### src/rtl/barrett_ctrl_pkg.sv
// State encoding and timeout sizing for the Barrett batch sequencer.
package barrett_ctrl_pkg;
   typedef enum logic [1:0] {IDLE, ISSUE, DRAIN, FIN} batch_state_t;

   // Idle cycles tolerated beyond the reducer latency before declaring it stuck.
   localparam int TIMEOUT_MARGIN = 2;
endpackage

### src/rtl/params_pkg.sv
// Shared datapath parameters for the polynomial arithmetic blocks.
package params_pkg;
   localparam int DATA_LENGTH          = 64;
   localparam int BARRETT_PIPE_LATENCY = 4;
   localparam int COEF_ADDR_W          = 8;
endpackage

### src/rtl/barrett_batch_ctrl.sv
// Streams a batch of coefficients from RAM through the Barrett reducer and
// writes every reduced value back to the address it was read from.
module barrett_batch_ctrl
   import barrett_ctrl_pkg::*;
#(
   parameter int DATA_LENGTH = params_pkg::DATA_LENGTH,
   parameter int ADDR_W      = params_pkg::COEF_ADDR_W,
   parameter int PIPE_LAT    = params_pkg::BARRETT_PIPE_LATENCY,
   parameter int TIMEOUT     = PIPE_LAT + TIMEOUT_MARGIN
) (
   input  logic                   clk_i,
   input  logic                   rst_i,
   input  logic                   start_i,
   input  logic [ADDR_W:0]        len_i,
   output logic                   busy_o,
   output logic                   done_o,
   output logic                   err_o,
   output logic                   rd_en_o,
   output logic [ADDR_W-1:0]      rd_addr_o,
   input  logic [DATA_LENGTH-1:0] rd_data_i,
   output logic [DATA_LENGTH-1:0] red_x_o,
   output logic                   red_start_o,
   input  logic [DATA_LENGTH-1:0] red_result_i,
   input  logic                   red_valid_i,
   output logic                   wr_en_o,
   output logic [ADDR_W-1:0]      wr_addr_o,
   output logic [DATA_LENGTH-1:0] wr_data_o
);
   localparam int              IDLE_W  = $clog2(TIMEOUT + 1);
   localparam logic [ADDR_W:0] CNT_ONE = (ADDR_W + 1)'(1);

   batch_state_t      state;
   logic [ADDR_W:0]   len_q;
   logic [ADDR_W:0]   rd_cnt;
   logic [ADDR_W:0]   wr_cnt;
   logic [IDLE_W-1:0] idle_cnt;
   logic              in_batch;
   logic              wr_take;
   logic              wr_last;
   logic              overrun;

   // RAM data goes straight to the reducer; red_start_o marks the cycle it is valid.
   assign red_x_o  = rd_data_i;
   assign in_batch = (state == ISSUE) || (state == DRAIN);
   assign wr_take  = in_batch && red_valid_i && (wr_cnt != len_q);
   assign wr_last  = wr_take && (wr_cnt == len_q - CNT_ONE);
   assign overrun  = in_batch && red_valid_i && (wr_cnt == len_q);

   always_ff @(posedge clk_i) begin
      if (rst_i) begin
         state       <= IDLE;
         len_q       <= '0;
         rd_cnt      <= '0;
         wr_cnt      <= '0;
         idle_cnt    <= '0;
         busy_o      <= 1'b0;
         done_o      <= 1'b0;
         err_o       <= 1'b0;
         rd_en_o     <= 1'b0;
         rd_addr_o   <= '0;
         red_start_o <= 1'b0;
         wr_en_o     <= 1'b0;
         wr_addr_o   <= '0;
         wr_data_o   <= '0;
      end else begin
         rd_en_o     <= 1'b0;
         wr_en_o     <= 1'b0;
         done_o      <= 1'b0;
         red_start_o <= rd_en_o;

         if (wr_take) begin
            wr_en_o   <= 1'b1;
            wr_addr_o <= wr_cnt[ADDR_W-1:0];
            wr_data_o <= red_result_i;
            wr_cnt    <= wr_cnt + CNT_ONE;
         end
         if (overrun) begin
            err_o <= 1'b1;
         end

         case (state)
            IDLE: begin
               if (red_valid_i) begin
                  err_o <= 1'b1;
               end
               // The first read is launched on the accept edge so data arrives in cycle 2.
               if (start_i) begin
                  err_o    <= 1'b0;
                  busy_o   <= 1'b1;
                  len_q    <= len_i;
                  wr_cnt   <= '0;
                  idle_cnt <= '0;
                  if (len_i != '0) begin
                     state     <= ISSUE;
                     rd_en_o   <= 1'b1;
                     rd_addr_o <= '0;
                     rd_cnt    <= CNT_ONE;
                  end else begin
                     state  <= FIN;
                     rd_cnt <= '0;
                  end
               end
            end
            ISSUE: begin
               if (rd_cnt == len_q) begin
                  state <= DRAIN;
               end else begin
                  rd_en_o   <= 1'b1;
                  rd_addr_o <= rd_cnt[ADDR_W-1:0];
                  rd_cnt    <= rd_cnt + CNT_ONE;
               end
            end
            DRAIN: begin
               if (wr_last || (wr_cnt == len_q)) begin
                  state <= FIN;
               end else if (red_valid_i) begin
                  idle_cnt <= '0;
               end else if (idle_cnt == IDLE_W'(TIMEOUT - 1)) begin
                  err_o <= 1'b1;
                  state <= FIN;
               end else begin
                  idle_cnt <= idle_cnt + IDLE_W'(1);
               end
            end
            FIN: begin
               if (red_valid_i) begin
                  err_o <= 1'b1;
               end
               done_o <= 1'b1;
               busy_o <= 1'b0;
               state  <= IDLE;
            end
            default: state <= IDLE;
         endcase
      end
   end
endmodule
### config.mk
export PLATFORM = ihp-sg13g2
export DESIGN_NAME = barrett_batch_ctrl
export DESIGN_NICKNAME = d
export VERILOG_FILES = /design/src/rtl/barrett_ctrl_pkg.sv /design/src/rtl/params_pkg.sv /design/src/rtl/barrett_batch_ctrl.sv
export SDC_FILE = /design/constraint.sdc
export NUM_CORES = 1
export LEC_CHECK = 0
export BUFFER_PORTS_ARGS = -buffer_cell sg13g2_buf_4
export CELL_PAD_IN_SITES_DETAIL_PLACEMENT = 1
export CELL_PAD_IN_SITES_GLOBAL_PLACEMENT = 1
export CORE_UTILIZATION = 38
export CTS_BUF_LIST = sg13g2_buf_4
export DETAILED_ROUTE_END_ITERATION = 7
export MAX_ROUTING_LAYER = Metal4
export PLACE_DENSITY_LB_ADDON = 0.1
export SLEW_MARGIN = 25
export SYNTH_ARGS = -nofsm -noshare
export SYNTH_HDL_FRONTEND = slang
export SYNTH_SLANG_ARGS = --single-unit
### constraint.sdc
create_clock -name clk_i -period 1.7 [get_ports clk_i]
set_input_delay 0.085 -clock clk_i [delete_from_list [all_inputs] [get_ports clk_i]]
set_output_delay 0.085 -clock clk_i [all_outputs]
set_load 0.05 [all_outputs]
### ihp-sg13g2_excerpts/config.mk
# Excerpt of ihp-sg13g2/config.mk
# A value set with ?= is a default, which the design's own settings replace.
export DONT_USE_CELLS += \
sg13g2_lgcp_1 \
sg13g2_sighold \
sg13g2_slgcp_1 \
sg13g2_dfrbp_2
export CORE_MARGIN ?= 17.5
export PLACE_DENSITY ?= 0.65
export MIN_ROUTING_LAYER    ?= Metal2
export MAX_ROUTING_LAYER    ?= Metal5
### ihp-sg13g2_excerpts/tech.lef
# Excerpt of ihp-sg13g2/lef/sg13g2_tech.lef
LAYER Metal1
  TYPE ROUTING ;
  DIRECTION HORIZONTAL ;
  PITCH 0.42 ;
  WIDTH 0.16 ;
END Metal1
LAYER Metal2
  TYPE ROUTING ;
  DIRECTION VERTICAL ;
  PITCH 0.48 ;
  WIDTH 0.20 ;
END Metal2
LAYER Metal3
  TYPE ROUTING ;
  DIRECTION HORIZONTAL ;
  PITCH 0.42 ;
  WIDTH 0.20 ;
END Metal3
LAYER Metal4
  TYPE ROUTING ;
  DIRECTION VERTICAL ;
  PITCH 0.48 ;
  WIDTH 0.20 ;
END Metal4
LAYER Metal5
  TYPE ROUTING ;
  DIRECTION HORIZONTAL ;
  PITCH 0.42 ;
  WIDTH 0.20 ;
END Metal5
# Excerpt of ihp-sg13g2/lef/sg13g2_stdcell.lef
SITE CoreSite
  CLASS CORE ;
  SIZE 0.48 BY 3.78 ;
END CoreSite
### ihp-sg13g2_excerpts/setRC.tcl
# Excerpt of ihp-sg13g2/setRC.tcl
# kohm/um and pF/um, for estimates until the routed wires are extracted.
set_layer_rc -layer Metal2 -resistance 2.53519E-03 -capacitance 1.69121E-04
set_layer_rc -layer Metal3 -resistance 1.54329E-03 -capacitance 1.82832E-04
set_layer_rc -layer Metal4 -resistance 6.31424E-04 -capacitance 1.66454E-04
set_layer_rc -layer Metal5 -resistance 6.84051E-04 -capacitance 8.57431E-05
set_wire_rc -signal -resistance 2.07259E-03 -capacitance 1.73072E-04
set_wire_rc -clock -resistance 2.48603E-03 -capacitance 1.44812E-04
### ihp-sg13g2_excerpts/cells.lib
/* Parts of the Liberty data used for synthesis and timing (excerpt, values as in the source). It
   holds, for a selection of cell families, the type with the most total area after synthesis (run
   1). It also covers part of the worst setup path after synthesis (run 1). Delay tables are given
   for some arcs of that path, cut to the rows and columns near its slews and loads. Where several
   tables fit an arc's edges, the slowest sets its delay; tables that set no delay on this path are
   left out. The other tables are samples, cut to their first index points. Other cells, attributes
   and tables are omitted. */
/* ihp-sg13g2/lib/sg13g2_stdcell_typ_1p20V_25C.lib */
library (sg13g2_stdcell_typ_1p20V_25C) {
  delay_model : table_lookup;
  capacitive_load_unit (1,pf);
  leakage_power_unit : "1pW";
  time_unit : "1ns";
  voltage_unit : "1V";
  nom_temperature : 25;
  nom_voltage : 1.2;
  operating_conditions (sg13g2_stdcell_typ_1p20V_25C) {
    process : 1;
    temperature : 25;
    voltage : 1.2;
  }
  lu_table_template (TIMING_DELAY_7x7ds1) {
    variable_1 : input_net_transition;
    variable_2 : total_output_net_capacitance;
  }
  power_lut_template (passive_POWER_7x1ds1) {
    variable_1 : input_transition_time;
  }
  cell (sg13g2_a21oi_1) {
    area : 9.072;
    cell_leakage_power : 114.477;
    pin (Y) {
      direction : "output";
      function : "!((A1*A2)+B1)";
    }
    pin (A1) {
      direction : "input";
      capacitance : 0.00301392;
    }
    pin (A2) {
      direction : "input";
      capacitance : 0.00304949;
    }
    pin (B1) {
      direction : "input";
      capacitance : 0.00287829;
    }
  }
  cell (sg13g2_a221oi_1) {
    area : 14.5152;
    pin (Y) {
      direction : "output";
      function : "!((A1*A2)+(B1*B2)+C1)";
      timing () {
        related_pin : "A1";
        timing_sense : negative_unate;
        timing_type : combinational;
        when : "(A2 * B1 * !B2 * !C1)";
        cell_rise (TIMING_DELAY_7x7ds1) {
          index_1 ("0.0186, 0.0966");
          index_2 ("0.001, 0.0234");
          values ( \
            "0.10679, 0.30735", \
            "0.135137, 0.3378" \
          );
        }
      }
    }
    pin (A1) {
      direction : "input";
      capacitance : 0.00296655;
    }
    pin (A2) {
      direction : "input";
      capacitance : 0.00300247;
    }
    pin (B1) {
      direction : "input";
      capacitance : 0.00292453;
    }
    pin (B2) {
      direction : "input";
      capacitance : 0.00302059;
    }
    pin (C1) {
      direction : "input";
      capacitance : 0.0028559;
    }
  }
  cell (sg13g2_and2_1) {
    area : 9.072;
    pin (X) {
      direction : "output";
      function : "(A*B)";
      timing () {
        related_pin : "B";
        timing_sense : positive_unate;
        timing_type : combinational;
        cell_rise (TIMING_DELAY_7x7ds1) {
          index_1 ("0.0186, 0.0966, 0.174");
          index_2 ("0.001, 0.0234");
          values ( \
            "0.0708644, 0.139707", \
            "0.101782, 0.171414", \
            "0.12286, 0.19369" \
          );
        }
      }
    }
    pin (A) {
      direction : "input";
      capacitance : 0.00254256;
    }
    pin (B) {
      direction : "input";
      capacitance : 0.00253612;
    }
  }
  cell (sg13g2_buf_1) {
    area : 7.2576;
    cell_leakage_power : 110.317;
    pin (X) {
      direction : "output";
      function : "A";
    }
    pin (A) {
      direction : "input";
      capacitance : 0.00226339;
    }
  }
  cell (sg13g2_buf_4) {
    area : 14.5152;
    pin (X) {
      direction : "output";
      function : "A";
      timing () {
        related_pin : "A";
        timing_sense : positive_unate;
        timing_type : combinational;
        cell_fall (TIMING_DELAY_7x7ds1) {
          index_1 ("0.0186, 0.0966, 0.174");
          index_2 ("0.001, 0.0936");
          values ( \
            "0.0624446, 0.126646", \
            "0.0998451, 0.165055", \
            "0.124525, 0.191821" \
          );
        }
      }
    }
    pin (A) {
      direction : "input";
      capacitance : 0.00370215;
    }
  }
  cell (sg13g2_dfrbpq_1) {
    area : 48.9888;
    cell_leakage_power : 510.516;
    pin (Q) {
      direction : "output";
      function : "IQ";
      timing () {
        related_pin : "CLK";
        timing_sense : non_unate;
        timing_type : rising_edge;
        cell_fall (TIMING_DELAY_7x7ds1) {
          index_1 ("0.0186, 0.0966, 0.174");
          index_2 ("0.001, 0.0234, 0.039");
          values ( \
            "0.154285, 0.209118, 0.243731", \
            "0.191894, 0.246853, 0.281603", \
            "0.217177, 0.272107, 0.306819" \
          );
        }
      }
    }
    pin (CLK) {
      direction : "input";
      capacitance : 0.00276968;
      internal_power () {
        rise_power (passive_POWER_7x1ds1) {
          index_1 ("0.0186, 0.0966, 0.174");
          values ( \
            "0.0110468, 0.0106605, 0.0106869" \
          );
        }
      }
    }
    pin (D) {
      direction : "input";
      capacitance : 0.00141962;
    }
    pin (RESET_B) {
      direction : "input";
      capacitance : 0.00508666;
    }
    ff (IQ,IQN) {
      clear : "RESET_B'";
      clocked_on : "CLK";
      next_state : "D";
    }
  }
  cell (sg13g2_nand2_1) {
    area : 7.2576;
    cell_leakage_power : 81.2456;
    pin (Y) {
      direction : "output";
      function : "!(A*B)";
    }
    pin (A) {
      direction : "input";
      capacitance : 0.00288593;
    }
    pin (B) {
      direction : "input";
      capacitance : 0.00297812;
    }
  }
  cell (sg13g2_nor4_2) {
    area : 21.7728;
    pin (Y) {
      direction : "output";
      function : "!(A+B+C+D)";
      timing () {
        related_pin : "A";
        timing_sense : negative_unate;
        timing_type : combinational;
        cell_rise (TIMING_DELAY_7x7ds1) {
          index_1 ("0.0186, 0.0966");
          index_2 ("0.001, 0.0468, 0.078");
          values ( \
            "0.111204, 0.386114, 0.570494", \
            "0.13666, 0.41212, 0.597162" \
          );
        }
      }
    }
    pin (A) {
      direction : "input";
      capacitance : 0.00575888;
    }
    pin (B) {
      direction : "input";
      capacitance : 0.00571716;
    }
    pin (C) {
      direction : "input";
      capacitance : 0.00567206;
    }
    pin (D) {
      direction : "input";
      capacitance : 0.00553397;
    }
  }
  cell (sg13g2_xor2_1) {
    area : 14.5152;
    pin (X) {
      direction : "output";
      function : "(A^B)";
      timing () {
        related_pin : "A";
        timing_sense : positive_unate;
        timing_type : combinational;
        when : "!B";
        cell_fall (TIMING_DELAY_7x7ds1) {
          index_1 ("0.0186, 0.0966");
          index_2 ("0.001, 0.0234");
          values ( \
            "0.0876569, 0.14919", \
            "0.116582, 0.179129" \
          );
        }
      }
    }
    pin (A) {
      direction : "input";
      capacitance : 0.00574527;
    }
    pin (B) {
      direction : "input";
      capacitance : 0.00513561;
    }
  }
}
Word-level counts from Yosys, hierarchy flattened
Cells that the tools add are included.
{"block": "totals", "word_cells": 89, "n_memories": 0, "input_bits": 141, "ramBits": 0, "latchBits": 0, "reg_bits": 118, "mem_bits_ro": 0}
{"block": "classes", "bitwise": 0, "eq_ne": 16, "mul": 0, "n_addsub": 4, "div_mod_pow": 0, "shift": 0, "mux": 38, "order_cmp": 0, "reduce_logical": 17}
{"op": "two-way mux 9 bit", "count": 5}
{"op": "equality test 9 bit", "count": 3}
{"op": "two-way mux 8 bit", "count": 3}
{"op": "adder 9 x 1 -> 9 bit (second input constant)", "count": 2}
{"op": "case mux 9 bit (2 select lines)", "count": 1}
{"op": "case mux 8 bit (2 select lines)", "count": 1}
{"op": "two-way mux 1 bit", "count": 13}
{"op": "two-way mux 2 bit", "count": 6}
{"op": "two-way mux 3 bit", "count": 4}
{"op": "AND reduction 4 bit", "count": 3}
{"op": "!= test 9 bit", "count": 1}
{"op": "nonzero test 9 bit", "count": 1}
{"op": "subtractor 9 x 1 -> 9 bit (second input constant)", "count": 1}
{"op": "!= test 2 bit (second input constant)", "count": 4}
{"op": "case mux 2 bit (4 select lines)", "count": 1}
{"op": "case mux 3 bit (2 select lines)", "count": 1}
{"op": "nonzero test 2 bit", "count": 3}
{"op": "equality test 2 bit (second input constant)", "count": 2}
{"op": "logical AND 1 bit", "count": 4}
{"op": "case mux 1 bit (2 select lines)", "count": 2}
{"op": "AND reduction 2 bit", "count": 2}
{"op": "adder 3 x 1 -> 3 bit (second input constant)", "count": 1}
{"op": "equality test 3 bit (second input constant)", "count": 1}
{"op": "!= test 3 x 1 -> 1 bit (second input constant)", "count": 1}
{"op": "8 further kinds", "count": 9}

Logic depth before layout (Yosys ltp)
Gate-level depths: netlist (run 1).
{"block": "depth", "depth_word": 9, "ltp_mapped": 10, "depth_no_buf": 6}

Worst setup path before layout (run 1)
OpenSTA, ideal clock, no wires.
{"block": "synth_path", "path_type": "register to register", "start": "register len_q[2]", "end": "register rd_addr_o[1]", "arrival_time_ns": 1.105, "synth_period_minus_slack_ns": 1.222, "stages_incl_launch_ff": 10, "path_buffers": 3, "slack_ns": 0.478, "path_cell_list": "dfrbpq_1 buf_8 xor2_1 nor4_2 nand3_1 buf_4 a221oi_1 buf_2 and2_1 a21o_1"}
{"block": "synth_via", "elab_chain_cells": 3}
{"item": "start, declared", "line_no": "barrett_batch_ctrl.sv:33", "source": "logic [ADDR_W:0] len_q;"}
{"item": "start signal, assigned", "line_no": "barrett_batch_ctrl.sv:90", "source": "len_q <= len_i;"}
{"item": "equality test 9 bit", "line_no": "barrett_batch_ctrl.sv:105", "source": "if (rd_cnt == len_q) begin"}
{"item": "!= test 2 bit (no source line)"}
{"item": "AND reduction 4 bit (no source line)"}
{"item": "end signal, assigned", "line_no": "barrett_batch_ctrl.sv:109", "source": "rd_addr_o <= rd_cnt[ADDR_W-1:0];"}
{"item": "end, declared", "line_no": "barrett_batch_ctrl.sv:19", "source": "output logic [ADDR_W-1:0] rd_addr_o,"}
Every way passes these cells.
A chain may end at the register's enable or synchronous reset.

Worst setup path in the final report (run 1)
{"block": "layout_path", "start": "register rd_cnt[4]", "end": "register state[1]"}
{"block": "layout_via", "elab_chain_cells": 3}
{"item": "start, declared", "line_no": "barrett_batch_ctrl.sv:34", "source": "logic [ADDR_W:0] rd_cnt;"}
{"item": "start signal, assigned", "line_no": "barrett_batch_ctrl.sv:110", "source": "rd_cnt <= rd_cnt + CNT_ONE;"}
{"item": "equality test 9 bit", "line_no": "barrett_batch_ctrl.sv:105"}
{"item": "!= test 2 x 1 -> 1 bit (no source line)"}
{"item": "AND reduction 4 bit (no source line)"}
{"item": "end signal, assigned", "line_no": "barrett_batch_ctrl.sv:106", "source": "state <= DRAIN;"}
{"item": "end signal, assigned", "line_no": "barrett_batch_ctrl.sv:115", "source": "state <= FIN;"}
{"item": "end signal, assigned", "line_no": "barrett_batch_ctrl.sv:120", "source": "state <= FIN;"}
{"item": "end, declared", "line_no": "barrett_batch_ctrl.sv:32", "source": "batch_state_t state;"}
Every way passes these cells.

Use of the excerpt's cells after synthesis (run 1)
{"lib_cell": "dfrbpq_1", "count": 118, "total_area_um2": 5780.7}
{"lib_cell": "nand2_1", "count": 175, "total_area_um2": 1270.1}
{"lib_cell": "a21oi_1", "count": 88, "total_area_um2": 798.3}
{"lib_cell": "buf_1", "count": 79, "total_area_um2": 573.4}
{"lib_cell": "xor2_1", "count": 29, "total_area_um2": 420.9}
{"lib_cell": "a221oi_1", "count": 8, "total_area_um2": 116.1}
{"lib_cell": "and2_1", "count": 12, "total_area_um2": 108.9}
{"lib_cell": "nor4_2", "count": 4, "total_area_um2": 87.1}
{"lib_cell": "buf_4", "count": 5, "total_area_um2": 72.6}
{"lib_cell": "other types (25)", "count": 151, "total_area_um2": 1741.7}
{"lib_cell": "all cells", "count": 669, "total_area_um2": 10969.8}

Cell delays on the worst setup path before layout (run 1)
OpenSTA, ideal clock, no wires.
{"block": "synth_launch", "path_type": "register to register", "launch_clk_at_ns": 0.0000}
{"lib_cell": "dfrbpq_1", "arc": "CLK -> Q", "edges": "rise -> fall", "in_slew_ns": 0.0000, "load_pF": 0.0084, "cell_delay_ns": 0.1635, "t_out_ns": 0.1635}
{"lib_cell": "buf_8", "arc": "A -> X", "edges": "fall -> fall", "in_slew_ns": 0.0358, "load_pF": 0.0257, "cell_delay_ns": 0.0800, "t_out_ns": 0.2434}
{"lib_cell": "xor2_1", "arc": "A -> X", "edges": "fall -> fall", "in_slew_ns": 0.0258, "load_pF": 0.0058, "cell_delay_ns": 0.1036, "t_out_ns": 0.3470}
{"lib_cell": "nor4_2", "arc": "A -> Y", "edges": "fall -> rise", "in_slew_ns": 0.0655, "load_pF": 0.0062, "cell_delay_ns": 0.1579, "t_out_ns": 0.5049}
{"lib_cell": "nand3_1", "arc": "C -> Y", "edges": "rise -> fall", "in_slew_ns": 0.1177, "load_pF": 0.0036, "cell_delay_ns": 0.1038, "t_out_ns": 0.6087}
{"lib_cell": "buf_4", "arc": "A -> X", "edges": "fall -> fall", "in_slew_ns": 0.0707, "load_pF": 0.0172, "cell_delay_ns": 0.0987, "t_out_ns": 0.7074}
{"lib_cell": "a221oi_1", "arc": "A1 -> Y", "edges": "fall -> rise", "in_slew_ns": 0.0298, "load_pF": 0.0027, "cell_delay_ns": 0.1258, "t_out_ns": 0.8332}
{"lib_cell": "buf_2", "arc": "A -> X", "edges": "rise -> rise", "in_slew_ns": 0.1036, "load_pF": 0.0181, "cell_delay_ns": 0.1224, "t_out_ns": 0.9556}
{"lib_cell": "and2_1", "arc": "B -> X", "edges": "rise -> rise", "in_slew_ns": 0.0510, "load_pF": 0.0027, "cell_delay_ns": 0.0890, "t_out_ns": 1.0445}
{"lib_cell": "a21o_1", "arc": "B1 -> X", "edges": "rise -> rise", "in_slew_ns": 0.0326, "load_pF": 0.0014, "cell_delay_ns": 0.0602, "t_out_ns": 1.1048}
{"block": "synth_capture", "arrival_time_ns": 1.1048, "required_time_ns": 1.5826, "slack_ns": 0.4778}

==> results of run 1 <==
-- layer usage --
metal	global-route usage, %	vias up	wire length (µm)
Metal4	0.339	0	489
Metal1	-	2801	-
Metal5	-	-	0
Metal2	23.4	2369	15900
Metal3	12.6	85	11100
-- final timing paths --
| check | endpoint | slack (ns) | depth (start not counted) |
|---|---|---|---|
| max | state[1] | 0.1 | 7 |
| min | red_x_o[31] | 0.17 | 0 |
| max reg2reg | state[1] | 0.1 | 7 |
| min reg2reg | red_start_o | 0.28 | 1 |
-- state kept, by name, summed over array words and instances, names as in the netlist --
name,flops
rd_addr_o,8
red_start_o,1
rd_en_o,1
err_o,1
done_o,1
idle_cnt,3
wr_cnt,9
busy_o,1
wr_addr_o,8
wr_en_o,1
state,2
rd_cnt,9
len_q,9
wr_data_o,64
-- stage by stage --
stage	total power, mW	area (µm²)	worst slack (ns)
3_5_place_dp	5.72	13400	0.0948
4_1_cts	7.72	15500	0.0767
2_1_floorplan	5.50	11800	0.478
3_3_place_gp	5.69	13400	0.203
6_report	7.68	15500	0.0977
5_1_grt	8.03	15500	0.000186
-- kinds of logic (layout without fill, tap and decap cells) --
| family | Yosys count | in the layout | share of synthesized area [%] |
|---|---|---|---|
| buf+inv | 124 | 365 | 11.7 |
| xor+xnor | 34 | 34 | 4.50 |
| compound gates | 114 | 114 | 10.2 |
| mux | 1 | 1 | 0.165 |
| simple gates | 277 | 277 | 20.6 |
| flops | 118 | 118 | 52.7 |
| other cells | 1 | 118 | 0.0662 |
-- worst max-delay path, delay by kind of cell, from the launching register on --
kind                   cells  cell delay [ns]
XOR/XNOR                   1             0.12
buffers and inverters      2             0.51
flip-flops                 1             0.27
AND/OR/NAND/NOR            4             0.58
-- timing repair --
item	4_1_cts	5_1_grt
setup buffers	0	1
hold buffers	82	0
hold endpoints to repair	81	0
setup endpoints to repair	0	17
resized for setup	0	3
-- final cells by class --
type                       instances  share of cell area [%]
sequential                       118                    37.4
timing repair buffer             293                    26.6
multi-input combinational        426                    25.2
tie                              118                    5.53
clock buffer                      49                    4.60
inverter                          13                   0.457
clock inverter                    10                   0.352
-- cells in the mapped netlist (9+ instances only) --
cell	n	area share [%]
a21oi_1	88	7.3
and2_1	12	0.99
buf_1	79	5.2
buf_8	20	4.3
dfrbpq_1	118	53
inv_1	13	0.65
nand2_1	175	12
nand3_1	14	1.2
nand4_1	9	0.89
nor2_1	31	2.1
xor2_1	29	3.8
-- power by group through the flow --
stage | Sequential (mW) | Combinational, mW | Clock, mW
floorplan | 4.51 | 0.988 | 0
global placement | 4.25 | 1.44 | 0
detailed placement | 4.26 | 1.47 | 0
CTS | 4.22 | 1.61 | 1.90
global route | 4.23 | 1.75 | 2.05
finish | 4.21 | 1.61 | 1.85
==> run summary, run 1 <==
Hold Crit Class - input port to output port
Tapcells - 0
LEAKAGE - 804 nW
Minimum clock period - 1.60 ns
Fin crit share - 94.3%
Pint - 5.83 mW
Rel. slew slack - 87.7%
Sequential fraction of the synthesis area - 52.7%
Post-Synthesis Cell Area - 11000 µm²
Vias in the first global route - 5887
RSZ-0062 raised after global routing - no
Sw Pwr - 1.85 mW
Total grt overflow - 0
Hold path start - rd_data_i[31]
Unique cell type count in the Yosys netlist - 34
Max stage delay on crit path - 0.37 ns
Drc violations - 0
HPWL after DPL - 21100 µm
Final Hold Slack - 0.170 ns
Logic pwr share - 21.0%
Std cell rows - 44
Layout cell share with drive strength beyond 1 - 23.4%
Fin cells - 1027
Vias per cell - 5.12
Startpoint type of the worst setup path - flop
Gr usage total - 12.1%
CP Max Fanout - 6
Num CTS Buffers - 49
Initial antenna violation count - 0
Drt wl/cell - 26.7 µm
Kind of critical path - flop to flop
Worst r2r src - rd_cnt[4]
Sequential power share - 54.9%
Placed cells - 885
TritonCTS clock tree - built
Primary FF master, synth - dfrbpq_1
Worst setup EP type - flop
I/O pin count - 291
Fillers - 1890
DIE AREA - 42000 µm²
Post-DRT Antenna Nets - 0
First-pass GRT wire length - 42300 µm
YS warnings - 1
DRT Wirelength - 27500 µm
Final Net Count - 1160
Worst vdd ir - 0.00470 V
Final Util - 54.9%
Start point of the critical path - rd_cnt[4]
Register area - 5780 µm²
Root Driver - buf_4
Gate Count Post-Synth - 669
Vias - 5255
Power Dens Cells - 496 nW/µm²
Clock skew - 0.00836 ns
P&R area growth vs syn - 41.1%
CP Cell Sequence - xor2_1 > nor4_2 > nand3_1 > buf_1 > nand2_2 > and4_1 > dlygate4sd3_1
Mean Syn Cell Area - 16.4 µm²
WP data required - 1.96 ns
Clk sink count - 118
Switch share - 24.1%
Largest net degree at the start of global routing - 17
Final Max Slew Viols - 0
Failing checks - max-fanout violations
Die Y-Extent - 205 µm
Initial Util - 38.9%
Synth Register Bits - 118
Fmax - 624 MHz
Setup violations, final - 0
Worst-Skew Late Latency - 0.38 ns
1st-pass router iterations - 4
Pins over their fanout limit - 1
Multi-input gate area - 3890 µm²
DRT iter0 DRCs - 195
Data arrival, critical path - 1.87 ns
Status - finished, violations left
Critical path's slowest cell - dlygate4sd3_1
GP Congestion - 0.660
Maximum clock insertion buffer count - 3
Least-Margin Pin Slew - 0.309 ns
IO buf count - 162
Clock network power share - 24.1%
Core area - 28200 µm²
Final hold violations - 0
TNS Setup - 0 ns
Die X - 205 µm
Leading cell type in the layout, fill and taps excluded - buf_4
H-Tree Depth - 5
Commonest non-fill, non-tap cells in the layout - buf_4 (217), nand2_1 (175), tiehi (118)
Max cap viols - 0
Diode count - 0
Clock-pin slew on the worst setup and hold paths - 0.04 ns
No activity file was read; power rests on OpenSTA's default activity.
==> inputs of run 2 (changes only) <==
CELL_PAD_IN_SITES_DETAIL_PLACEMENT = 0   (was 1)
CORE_UTILIZATION = 34   (was 38)
GPL_TIMING_DRIVEN = 1   (was unset)
clock period = 1.3 ns   (was 1.7 ns; I/O delays follow)
==> run 2 against run 1 <==
Sequential power is 31% higher. Critical path type unchanged. Final cell count is 8.6% higher. Non-clock buffer count is 88 higher. Critical path depth is 1 higher. The flow finishes with violations (max-fanout violations, negative setup slack). Via count is 5.7% higher. Register-to-register slack worse by 0.13 ns. Worst setup slack worse by 0.13 ns. Clock skew is 0.0028 ns higher. Core utilization is 1.1 points higher. Wire length is 0.87% lower. Design area is 15% higher. Count of clock-buffer cells in the layout stayed put.
==> run summary, run 2 (same netlist as run 1, synthesis figures left out) <==
Post-DRT Antenna Nets - 0 (unchanged)
Kind of critical path - flop to flop
Max cap viols - 0 (unchanged)
Leading cell type in the layout, fill and taps excluded - buf_4
Setup WS pre-CTS - -0.106 ns (-0.201 ns)
IO buf count - 162 (unchanged)
Final Net Count - 1248 (+7.6%)
Initial Util - 34.5% (-4.4 points)
First-pass GRT wire length - 41000 µm (-3.0%)
Maximum clock insertion buffer count - 3 (unchanged)
Hold Crit Endpoint - red_x_o[13]
Failing checks - max-fanout violations, negative setup slack
Worst setup EP type - flop
Clk sink count - 118 (unchanged)
Placed cells - 947 (+7.0%)
TritonCTS clock tree - built
RSZ-0062 raised after global routing - yes
Drc violations - 0 (unchanged)
P&R area growth vs syn - 62.5%
GP Congestion - 0.654 (-0.88%)
Routed wl Metal4 - 490 µm (+0.20%)
Num CTS Buffers - 49 (unchanged)
Power Dens Cells - 624 nW/µm² (+26%)
Die Y-Extent - 215 µm (+4.7%)
I/O pin count - 291 (unchanged)
Gr usage total - 10.8% (-1.4 points)
Register-to-register setup slack - -0.03 ns (-0.13 ns)
TNS Setup - -0.291 ns (-0.291 ns)
Total grt overflow - 0 (unchanged)
Initial antenna violation count - 0 (unchanged)
Drt wl/cell - 24.4 µm (-8.7%)
Setup slack after layout - -0.0312 ns (-0.129 ns)
Worst-Skew Late Latency - 0.39 ns (about the same)
Core area - 31800 µm² (+13%)
Clock skew - 0.0112 ns (+0.00284 ns)
Diode count - 0 (unchanged)
Largest net degree at the start of global routing - 17 (unchanged)
Worst reg-to-reg path cell count - 8 (+1)
Vias - 5554 (+5.7%)
H-Tree Depth - 5 (unchanged)
Die X - 215 µm (+4.7%)
Worst r2r src - len_q[3]
Data arrival, critical path - 1.56 ns (-0.31 ns)
Logic pwr share - 28.8% (+7.8 points)
Least-Margin Pin Slew - 0.302 ns (-0.00680 ns)
Vias in the first global route - 6134 (+4.2%)
Hold Crit Class - input port to output port
Pint - 8.39 mW (+44%)
Max FFs per register - 64 (unchanged)
LEAKAGE - 1030 nW (+28%)
Std cell rows - 47 (+6.8%)
Metal2 wire length - 14400 µm (-9.2%)
Sequential power share - 49.5% (-5.4 points)
Routed Metal3 length - 12300 µm (+11%)
Final hold violations - 0 (unchanged)
Hold path depth - 0 (unchanged)
DIE AREA - 46100 µm² (+9.7%)
Fin crit share - 102% (+8.1 points)
Worst vdd ir - 0.00821 V (+75%)
Status - finished, violations left
Root Driver - buf_4
Clock-pin slew on the worst setup and hold paths - 0.04 ns (about the same)
DRT Wirelength - 27200 µm (-0.87%)
Final Cell Area - 17800 µm² (+15%)
WP data required - 1.53 ns (-0.43 ns)
Setup violations, final - 32 (+32)
Switch share - 24.6% (+0.50 points)
Tapcells - 0 (unchanged)
HPWL after DPL - 20200 µm (-4.2%)
Final Max Slew Viols - 0 (unchanged)
1st-pass router iterations - 4 (unchanged)
Largest reg by FF count - wr_data_o
Layout cell share with drive strength beyond 1 - 43.4% (+20 points)
Vias per cell - 4.98 (-2.7%)
Fmax - 751 MHz (+20%)
DRT iter0 DRCs - 228 (+17%)
Rel. slew slack - 88.0% (+0.27 points)
Startpoint type of the worst setup path - flop
Sw Pwr - 2.74 mW (+48%)
CP Max Fanout - 5 (-1)
Fin cells - 1115 (+8.6%)
R2r endpoint - idle_cnt[2]
Dpl cell area - 14000 µm² (+4.6%)
Minimum clock period - 1.33 ns (-0.271 ns)
Hold path start - rd_data_i[13]
Clock network power share - 21.7% (-2.4 points)
Top routing layer used - Metal4
Pins over their fanout limit - 1 (unchanged)
Commonest non-fill, non-tap cells in the layout - buf_4 (214), nand2_2 (122), tiehi (118)
==> run 2: cell types whose count changed in the layout (fill, tap and decap cells not counted), sizes merged <==
cell         previous run  this run
buf                   260       354
dlygate4sd3            82        76
==> run 2: cell type report <==
type | instances | area (µm²)
clock buffer | 49 | 711
clock inverter | 10 | 54.4
fill | 1698 | 14000
inverter | 13 | 70.8
multi-input combinational | 426 | 4710
sequential | 118 | 5800
tie | 118 | 856
timing repair buffer | 381 | 5630
==> run 2: how the worst max path moves through the flow <==
stage               slack, ns      from  cells past startpoint           end
floorplan                0.08  len_q[2]                      9  rd_addr_o[1]
global placement        -0.05  len_q[0]                      9     rd_cnt[0]
detailed placement      -0.11  len_q[0]                      9     rd_cnt[0]
CTS                     -0.05  len_q[0]                      8  rd_addr_o[7]
global route            -0.16  len_q[0]                      8  rd_addr_o[7]
finish                  -0.03  len_q[3]                      8   idle_cnt[2]
==> run 2: worst max-delay path, stage by stage, from the launching register on <==
cell and delay [ns]:
dfrbpq_1 0.22, xor2_1 0.16, nor2_1 0.07, nand3_1 0.05, buf_2 0.10, buf_8 0.09
and4_2 0.21, nand3_1 0.10, a221oi_1 0.17
==> run 2: what timing repair did <==
item                                   CTS  global route
setup endpoints to repair               82           106
endpoints found under the hold margin   81             0
setup buffers                           20            17
pin swaps                               83            39
hold buffers                            76             0
resized for setup                      190            92
==> run 2: routing by layer <==
metal / GRT usage (%) / up-vias
Metal1: - / 2990
Metal2: 18.1 / 2486
Metal3: 13.2 / 78
Metal4: 0.346 / 0
Metal5: - / -
==> run 2: stage by stage <==
step	hold WS (ns)	power, mW	utilization [%]
floorplan	0.171	7.19	-
global placement	0.130	7.66	43.9
detailed placement	0.130	7.69	43.9
CTS	0.130	10.9	54.0
global route	0.130	11.6	56.1
finish	0.130	11.1	56.1
==> run 2: power groups by stage <==
stage	Sequential [mW]	Clock (mW)	Combinational (mW)
6_report	5.51	2.42	3.21
4_1_cts	5.50	2.48	2.87
3_5_place_dp	5.53	0	2.16
2_1_floorplan	5.90	0	1.29
5_1_grt	5.53	2.68	3.43
3_3_place_gp	5.53	0	2.13
